`config.mk`:
```
export PLATFORM = ihp-sg13g2
export DESIGN_NAME = servo_pwm_ctrl_flat
export DESIGN_NICKNAME = d
export VERILOG_FILES = /design/src/rtl/servo_pwm_ctrl_if.sv /design/src/rtl/servo_pwm_ctrl.sv /design/src/flat_wrapper.sv
export SDC_FILE = /design/constraint.sdc
export NUM_CORES = 1
export LEC_CHECK = 0
export ABC_AREA = 1
export CELL_PAD_IN_SITES_DETAIL_PLACEMENT = 0
export CELL_PAD_IN_SITES_GLOBAL_PLACEMENT = 1
export CORE_MARGIN = 20
export CORE_UTILIZATION = 40
export CTS_BUF_LIST = sg13g2_buf_16
export CTS_CLUSTER_SIZE = 5
export DETAILED_ROUTE_END_ITERATION = 10
export DONT_BUFFER_PORTS = 1
export GPL_TIMING_DRIVEN = 0
export PLACE_DENSITY = 0.81
export SKIP_LAST_GASP = 1
export SYNTH_ARGS = -nofsm -noshare
export SYNTH_HDL_FRONTEND = slang
export SYNTH_SLANG_ARGS = --single-unit
```
`constraint.sdc`:
```
create_clock -name clk -period 1.9 [get_ports clk]
set_input_delay 0.475 -clock clk [delete_from_list [all_inputs] [get_ports clk]]
set_output_delay 0.475 -clock clk [all_outputs]
set_load 0.05 [all_outputs]
```
`src/rtl/servo_pwm_ctrl_if.sv`:
```
// Port-mapped command channel from the 8051: channel/strobe on P1_o,
// position on P2_o, ack returned on a spare P1_i bit.
interface servo_pwm_ctrl_if;
  logic [7:0] cmd_i;
  logic [7:0] pos_i;
  logic       cmd_ack;

  modport master (output cmd_i, output pos_i, input cmd_ack);
  modport slave  (input cmd_i, input pos_i, output cmd_ack);
endinterface

```
`src/rtl/servo_pwm_ctrl.sv`:
```
// Servo scheduler: 4-phase command capture into shadow registers, commit at
// each frame wrap, and NUM_CH registered PWM outputs timed in 1 us ticks.

module servo_pwm_lane #(
  parameter int US_W    = 15,
  parameter int MIN_US  = 1000,
  parameter int STEP_US = 4
) (
  input  logic            clk,
  input  logic            n_reset,
  input  logic            wr_en,
  input  logic [7:0]      wr_pos,
  input  logic            commit,
  input  logic [US_W-1:0] us_nxt,
  output logic            pwm
);
  logic [7:0]  shadow, active, act_nxt;
  logic [31:0] width;

  // Commit samples shadow before this cycle's write lands (old value wins).
  assign act_nxt = commit ? shadow : active;
  assign width   = 32'(MIN_US) + 32'(act_nxt) * 32'(STEP_US);

  // pwm is computed from next-state values so it lines up with us_cnt.
  always_ff @(posedge clk or negedge n_reset) begin
    if (!n_reset) begin
      shadow <= 8'hFF;
      active <= 8'hFF;
      pwm    <= 1'b0;
    end else begin
      if (wr_en) shadow <= wr_pos;
      active <= act_nxt;
      pwm    <= (act_nxt != 8'hFF) && (32'(us_nxt) < width);
    end
  end
endmodule

module servo_pwm_ctrl #(
  parameter int NUM_CH    = 16,
  parameter int TICK_DIV  = 24,
  parameter int PERIOD_US = 20000,
  parameter int MIN_US    = 1000,
  parameter int STEP_US   = 4,
  parameter int POS_MAX   = 250
) (
  input  logic                clk,
  input  logic                n_reset,
  servo_pwm_ctrl_if.slave     bus,
  output logic                frame_o,
  output logic [NUM_CH-1:0]   pwm_o
);
  localparam int PR_W = $clog2(TICK_DIV);
  localparam int US_W = $clog2(PERIOD_US);

  typedef enum logic [1:0] {IDLE, LATCH, ACK} hs_state_e;
  typedef struct packed {
    logic [3:0] ch;
    logic [7:0] pos;
  } servo_req_t;

  hs_state_e       state, state_nxt;
  servo_req_t      req_q;
  logic            cmd_ack_q;
  logic [7:0]      wr_pos;
  logic            wr_ok;
  logic            cmd_unused;

  logic [PR_W-1:0] presc;
  logic [US_W-1:0] us_cnt, us_nxt;
  logic            tick, wrap;

  assign cmd_unused = ^bus.cmd_i[6:4];
  assign bus.cmd_ack = cmd_ack_q;

  // ---- timebase ----
  assign tick = (presc == PR_W'(TICK_DIV - 1));
  assign wrap = tick && (us_cnt == US_W'(PERIOD_US - 1));

  always_comb begin
    us_nxt = us_cnt;
    if (wrap)      us_nxt = '0;
    else if (tick) us_nxt = us_cnt + 1'b1;
  end

  always_ff @(posedge clk or negedge n_reset) begin
    if (!n_reset) begin
      presc   <= '0;
      us_cnt  <= '0;
      frame_o <= 1'b0;
    end else begin
      presc   <= tick ? '0 : presc + 1'b1;
      us_cnt  <= us_nxt;
      frame_o <= wrap;
    end
  end

  // ---- handshake FSM ----
  always_comb begin
    state_nxt = state;
    case (state)
      IDLE:    if (bus.cmd_i[7]) state_nxt = LATCH;
      LATCH:   state_nxt = ACK;
      ACK:     if (!bus.cmd_i[7]) state_nxt = IDLE;
      default: state_nxt = IDLE;
    endcase
  end

  always_ff @(posedge clk or negedge n_reset) begin
    if (!n_reset) begin
      state     <= IDLE;
      cmd_ack_q <= 1'b0;
      req_q     <= '0;
    end else begin
      state     <= state_nxt;
      cmd_ack_q <= (state_nxt == ACK);
      if (state == IDLE && bus.cmd_i[7]) req_q <= '{ch: bus.cmd_i[3:0], pos: bus.pos_i};
    end
  end

  // 0xFF is the "off" code and must pass through the clamp untouched.
  assign wr_pos = (req_q.pos == 8'hFF)          ? 8'hFF :
                  (req_q.pos > 8'(POS_MAX))     ? 8'(POS_MAX) : req_q.pos;
  assign wr_ok  = (state == LATCH) && (32'(req_q.ch) < NUM_CH);

  // ---- per-channel lanes ----
  for (genvar g = 0; g < NUM_CH; g++) begin : g_ch
    servo_pwm_lane #(
      .US_W   (US_W),
      .MIN_US (MIN_US),
      .STEP_US(STEP_US)
    ) u_lane (
      .clk    (clk),
      .n_reset(n_reset),
      .wr_en  (wr_ok && (req_q.ch == 4'(g))),
      .wr_pos (wr_pos),
      .commit (wrap),
      .us_nxt (us_nxt),
      .pwm    (pwm_o[g])
    );
  end
endmodule

```
`src/flat_wrapper.sv`:
```
// flat-port wrapper written by rule: the top's interface ports become plain ports
module servo_pwm_ctrl_flat 
#(
  parameter int NUM_CH    = 16,
  parameter int TICK_DIV  = 24,
  parameter int PERIOD_US = 20000,
  parameter int MIN_US    = 1000,
  parameter int STEP_US   = 4,
  parameter int POS_MAX   = 250
)
  (clk, n_reset, frame_o, pwm_o, bus_cmd_i, bus_pos_i, bus_cmd_ack);
  servo_pwm_ctrl_if bus_i ();
  input  logic clk;
  input  logic n_reset;
  output logic frame_o;
  output logic [NUM_CH-1:0] pwm_o;
  input wire logic [$bits(bus_i.cmd_i)-1:0] bus_cmd_i;
  input wire logic [$bits(bus_i.pos_i)-1:0] bus_pos_i;
  output wire logic [$bits(bus_i.cmd_ack)-1:0] bus_cmd_ack;
  assign bus_i.cmd_i = bus_cmd_i;
  assign bus_i.pos_i = bus_pos_i;
  assign bus_cmd_ack = bus_i.cmd_ack;
  servo_pwm_ctrl #(.NUM_CH(NUM_CH), .TICK_DIV(TICK_DIV), .PERIOD_US(PERIOD_US), .MIN_US(MIN_US), .STEP_US(STEP_US), .POS_MAX(POS_MAX)) u_core (.clk(clk), .n_reset(n_reset), .bus(bus_i), .frame_o(frame_o), .pwm_o(pwm_o));
endmodule
```
==> reports/metrics.cfg, run 1 <==
[route]
vias = 16700
drtIter0Drc = 1212
post-route-drc-count = 0
antenna_left = 0
drt_wl_total_mm = 90.9
firstDrtPassIters = 5
wire_per_inst_um = 35.0
drt-vias-per-instance = 6.43

[clock_network]
clock_path_buffers = 3
root_buffer = buf_16
clock_sinks = 307
insertion_delay_ps = 310
cts_tree = done
hold_buffers = 0
clkTransAtPathRegs_ps = 20
cts_buffers = 79
h-tree-depth = 4

[sta]
rsz0062_at_grt = true
fin_crit_ps = 2500
setup_ws_ps = -600
whs_ps = 281
hold_viol_final = 0
slew_headroom_pct = 83.9
drv_fanout = 1
skew_ps = 6.97
max_slew.worst_pin.slew_ps = 404
max_freq_ghz = 0.400
drv_slew = 0
setup_viol_count_final = 32
post-route-period-util_pct = 132

[global_route]
grt_antenna_before_repair = 0
overflow = 0
grt_pass1_vias = 15700
grt_pass1_wl_mm = 129
grt_max_degree = 308
grt_use_total_pct = 11.4

[final_layout]
diodes = 0
layout.cell_area.non_filler_mm2 = 0.0395
area_delta_synth_final_pct = 27.5
nFillCells = 4196
post-route-util_pct = 52.2
drive_above_1_share_pct = 17.1
final_nets = 2610
multi_input_area_mm2 = 0.0135
seq_area_mm2 = 0.0151

[critical_path]
worstPathMaxFanout = 8
crit_arrival_ps = 2670
end_kind = flip-flop
r2r_slack_ps = -600
r2r_end = u_core.g_ch[3].u_lane.pwm
critical_path_class = reg -> reg
crit_path_start_kind = flip-flop
startpoint = u_core.us_cnt[12]
required_ps = 2070
rr_worst_depth = 21
rr_startpoint = u_core.us_cnt[12]

[power_and_ir_drop]
p_leak_nw = 2570
power.density_mw_per_mm2 = 550
peakVddDrop_mv = 11.2

[floorplan]
start_util_pct = 40.9
ios = 36
core.rowCount = 72
die_area_mm2 = 0.101
taps = 0
core_area_mm2 = 0.0756
die_height_um = 318
die_w_um = 318

[placement]
place_hpwl_mm = 65.7
numPortBuffers = 0
placed_area_mm2 = 0.0317
place.gp.congestion = 0.483

[min_path]
hold-path-cell-count = 1
hold_end = u_core.us_cnt[1]
min_from = u_core.us_cnt[1]
hold_class = reg -> reg

[synth]
ys_seq_area_share_pct = 48.6
synth_cells = 2252
synth_top_area_share_pct = 48.6
syn_area_per_cell_um2 = 13.7
synthSimpleGateAreaFrac_pct = 29.8
synth_most_common_cell = nand2_1
syn-num-nets = 2270
synth_cell_types = 32
synth-xor-area-share_pct = 2.06
ys_warn_count = 1
synth_area_mm2 = 0.0309
synth-compound-area-share_pct = 8.94
synth_largest_area_cell = dfrbpq_1
synthTopCellsByCount = 686 x nand2_1, 307 x dfrbpq_1, 212 x inv_1
synth-seq-cells = 307
synth_ff_type = dfrbpq_1
synthTopCellsByArea = dfrbpq_1 49%, nand2_1 16%, nand3_1 5.9%
synth_mux_area_share_pct = 1.06
synth_comb_area_leader = simple AND/OR/NAND/NOR gates

[run_status]
failed_checks = fanout limit, setup timing
status = finished, violations left

[flow_run]
drv_cap = 0

==> cells in the final DEF, fill, tap and decap left out, drive strengths merged, types with 19 or more instances in the layout <==
master / instances
nand2b: 54
nand3: 200
a21oi: 105
buf: 540
inv: 217
xnor2: 32
o21ai: 175
nand2: 692
nand4: 19
dfrbpq: 307
nor2: 167
==> worst max-delay path by stage <==
stage	end	cells past startpoint
global route	u_core.g_ch[4].u_lane.pwm	22
global placement	u_core.g_ch[11].u_lane.pwm	18
finish	u_core.g_ch[3].u_lane.pwm	21
detailed placement	u_core.g_ch[14].u_lane.pwm	23
floorplan	u_core.g_ch[15].u_lane.pwm	18
CTS	u_core.us_cnt[1]	35
==> worst max-delay path, stage by stage (launching register included) <==
cell and delay [ps]:
dfrbpq_2 200, nor2_1 100, nand2b_2 80, nor3_2 200
buf_2 140, nand3_1 90, buf_4 120, buf_8 90
buf_16 70, buf_4 110, buf_16 100, o21ai_1 110
buf_2 120, nand4_1 130, buf_2 110, buf_1 70
buf_1 70, xor2_1 110, nor2_1 50, nor2_1 70
nand2_1 80, a21oi_2 110
==> what timing repair did <==
action,in CTS,in global routing
setup buffers,143,92
gates resized for setup,290,165
pin swaps,44,80
endpoints found under the setup margin,167,108
endpoints found under the hold margin,0,0
==> registers in the layout, indices dropped and copies added, names as in the netlist <==
register and cells:
u_core.g_ch.u_lane.active 128, u_core.g_ch.u_lane.shadow 128, u_core.g_ch.u_lane.pwm 16, u_core.us_cnt 15, u_core.req_q 12, u_core.presc 5, u_core.bus.cmd_ack 1, u_core.frame_o 1
u_core.state 1
==> per-layer routing <==
metal | wire length, um | track usage (%)
Metal5 | 374 | 0
Metal4 | 6830 | 1.34
Metal3 | 40400 | 18.6
Metal2 | 43300 | 26.8
==> cells by family (layout without fill, tap and decap cells) <==
family,after synthesis,in the layout
buffers and inverters,413,757
xor gates and xnor gates,44,44
muxes,18,18
and+or+nand+nor,1171,1171
DFF,307,307
AOI/OAI and AO/OA,299,299
==> per-stage QoR <==
step / setup TNS (ps) / setup slack, ps / instances / power (mW)
after floorplan: -346 / -46.9 / 2252 / 12.0
after global placement: -19290 / -883 / 2252 / 12.7
after detailed placement: -102550 / -2130 / 2350 / 13.0
after CTS: -10870 / -555 / 2564 / 21.7
after global routing: -14870 / -707 / 2596 / 22.3
final: -9980 / -600 / 2596 / 21.7
==> area by class of cell <==
class	count	share of cell area, %
Sequential cell	307	38.2
Multi-Input combinational cell	1532	34.2
Clock buffer	81	9.31
Timing Repair Buffer	271	9.34
Inverter	213	3.08
Buffer	188	5.89
Clock inverter	4	0.0689
==> report_power, final <==
| part | internal, mW | switching, mW |
|---|---|---|
| Combinational | 0.622 | 1.35 |
| Sequential | 10.5 | 0.551 |
| Clock | 6.18 | 2.53 |
| Total | 17.3 | 4.42 |
No activity file was read; power rests on OpenSTA's default activity.
==> run 2: changes to the inputs <==
--- a/config.mk
+++ b/config.mk
@@ -16,6 +16,7 @@
 export DONT_BUFFER_PORTS = 1
 export GPL_TIMING_DRIVEN = 0
 export PLACE_DENSITY = 0.81
+export SKIP_CTS_REPAIR_TIMING = 1
 export SKIP_LAST_GASP = 1
 export SYNTH_ARGS = -nofsm -noshare
 export SYNTH_HDL_FRONTEND = slang
==> run 2 against run 1 <==
The run still ends with fanout limit, setup timing unresolved. Utilization is 1.6 points lower. Clock-buffer cell count is the same. Combinational power hardly changed. Largest power group unchanged. Highest routed layer unchanged.
==> reports/metrics.cfg, run 2 (synthesis gave the netlist of run 1 again) <==
[run_status]
status = finished, violations left
failed_checks = fanout limit, setup timing

[power_and_ir_drop]
p_switching_mw = 4.41
peakVddDrop_mv = 23.5
p_clk_share_pct = 40.1
p_leak_nw = 2620
seq_power_share_pct = 50.9
p_comb_share_pct = 9.0
power.internal_mw = 17.3
power.density_mw_per_mm2 = 567
switching_share_pct = 20.3

[floorplan]
core.rowCount = 72
taps = 0
die_area_mm2 = 0.101
start_util_pct = 40.9
die_w_um = 318
ios = 36
core_area_mm2 = 0.0756
die_height_um = 318

[critical_path]
r2r_slack_ps = -670
startpoint = u_core.presc[1]
r2r_end = u_core.g_ch[3].u_lane.pwm
crit_top_cell = nand2_2
rr_startpoint = u_core.presc[1]
worstPathCellList = nand2_2 > nor3_2 > nand3_1 > buf_4 > buf_8 > nor3_2 > buf_8 > nand2_2 > nor2_2 > nand3_1 > nor2_2 > nand2_2 > nor2_2 > nand2_2 > xnor2_1 > nor3_2 > buf_8 > buf_16 > buf_16 > nand3_1 > a21oi_2
crit_slowest_cell = dfrbpq_2
critical_path_class = reg -> reg
worstPathMaxFanout = 8
required_ps = 2060
crit_path_start_kind = flip-flop
rr_worst_depth = 21
crit_arrival_ps = 2730
endpoint = u_core.g_ch[3].u_lane.pwm
end_kind = flip-flop
slowest_delay_ps = 190

[global_route]
overflow = 0
grt_max_degree = 308
grt_use_total_pct = 10.9
grt_pass1_vias = 14900
grt_antenna_before_repair = 0
grt_pass1_wl_mm = 123

[min_path]
hold_class = in -> reg

[final_layout]
final_cell_mix = 665 x nand2_1, 299 x dfrbpq_1, 221 x buf_1
finalNonFillerCells = 2533
drive_above_1_share_pct = 15.7
final_nets = 2547
final_common_cell = nand2_1
area_delta_synth_final_pct = 23.7
reg_top3 = u_core.g_ch.u_lane.active x128, u_core.g_ch.u_lane.shadow x128, u_core.g_ch.u_lane.pwm x16
diodes = 0
nFillCells = 4309

[clock_network]
insertion_delay_ps = 310
cts_buffers = 79
clkTransAtPathRegs_ps = 20
clock_sinks = 307
root_buffer = buf_16
clock_path_buffers = 3
cts_tree = done
h-tree-depth = 4

[flow_run]
drv_cap = 0

[sta]
slew_headroom_pct = 74.1
hold_viol_final = 0
max_freq_ghz = 0.389
whs_ps = 283
rsz0062_at_grt = true
post-route-period-util_pct = 135
drv_slew = 0
max_slew.worst_pin.slew_ps = 650
setup_viol_count_final = 34
setup_ws_ps = -668
fin_crit_ps = 2570
drv_fanout = 1
skew_ps = 8.91

[placement]
place_ws_ps = -2130
dp_cells = 2350
place.gp.congestion = 0.483
place_hpwl_mm = 65.7
numPortBuffers = 0

[route]
vias = 16400
drt_wl_total_mm = 88.7
drt-vias-per-instance = 6.46
antenna_left = 0
post-route-drc-count = 0
wire_per_inst_um = 35.0
drtIter0Drc = 1182
firstDrtPassIters = 4

[run 2: cell types whose count changed in the layout (fill, tap and decap cells not counted), sizes merged]
cell  before  now
buf      540  477
[run 2: how the worst min path moves through the flow]
| stage | to | from | slack [ps] | cells after the start |
|---|---|---|---|---|
| finish | u_core.req_q[1] | bus_pos_i[1] | 280 | 2 |
| global route | u_core.req_q[10] | bus_cmd_i[2] | 250 | 1 |
| CTS | u_core.req_q[1] | bus_pos_i[1] | 240 | 2 |
| detailed placement | u_core.presc[0] | u_core.presc[0] | 260 | 1 |
| global placement | u_core.presc[0] | u_core.presc[0] | 260 | 1 |
| floorplan | u_core.presc[0] | u_core.presc[0] | 250 | 1 |
[run 2: power groups by stage]
stage,registers (mW),clock network (mW),logic (mW)
after global placement,11.1,0,1.65
after floorplan,10.9,0,1.15
after CTS,11.0,8.68,1.93
after global routing,11.1,8.97,2.20
final,11.1,8.70,1.96
after detailed placement,11.1,0,1.92
[run 2: through the flow]
stage               TNS (ps)  power [mW]  area (um2)  util [%]
floorplan               -346        12.0       31000         -
global placement      -19290        12.7       31000      40.9
detailed placement   -102550        13.0       31700      41.9
CTS                  -103950        21.7       35400      46.8
global route          -17320        22.3       38300      50.6
finish                -11450        21.7       38300      50.6
[run 2: layer usage]
metal / wire (um) / vias to the layer above / share of wire (%) / global-route usage (%)
Metal2: 42100 / 7747 / 47 / 25.5
Metal3: 40300 / 699 / 45 / 18.2
Metal4: 6240 / 10 / 7.0 / 0.791
Metal1: - / 7916 / - / -
Metal5: 89 / - / 0.10 / 0
[run 2: cell type report]
type | count | area (um2) | area share, %
sequential | 307 | 15100 | 39.3
multi-input combinational | 1532 | 13400 | 35.1
clock buffer | 81 | 3670 | 9.59
timing repair buffer | 206 | 2730 | 7.12
buffer | 190 | 2180 | 5.69
inverter | 213 | 1200 | 3.13
clock inverter | 4 | 27.2 | 0.0711
[run 2: critical path, delay by kind of cell, from the launching register on]
kind,cells,cell delay [ps]
compound gates,1,120
xor+xnor,1,120
buf+inv,6,560
flops,1,190
simple gates,13,1420
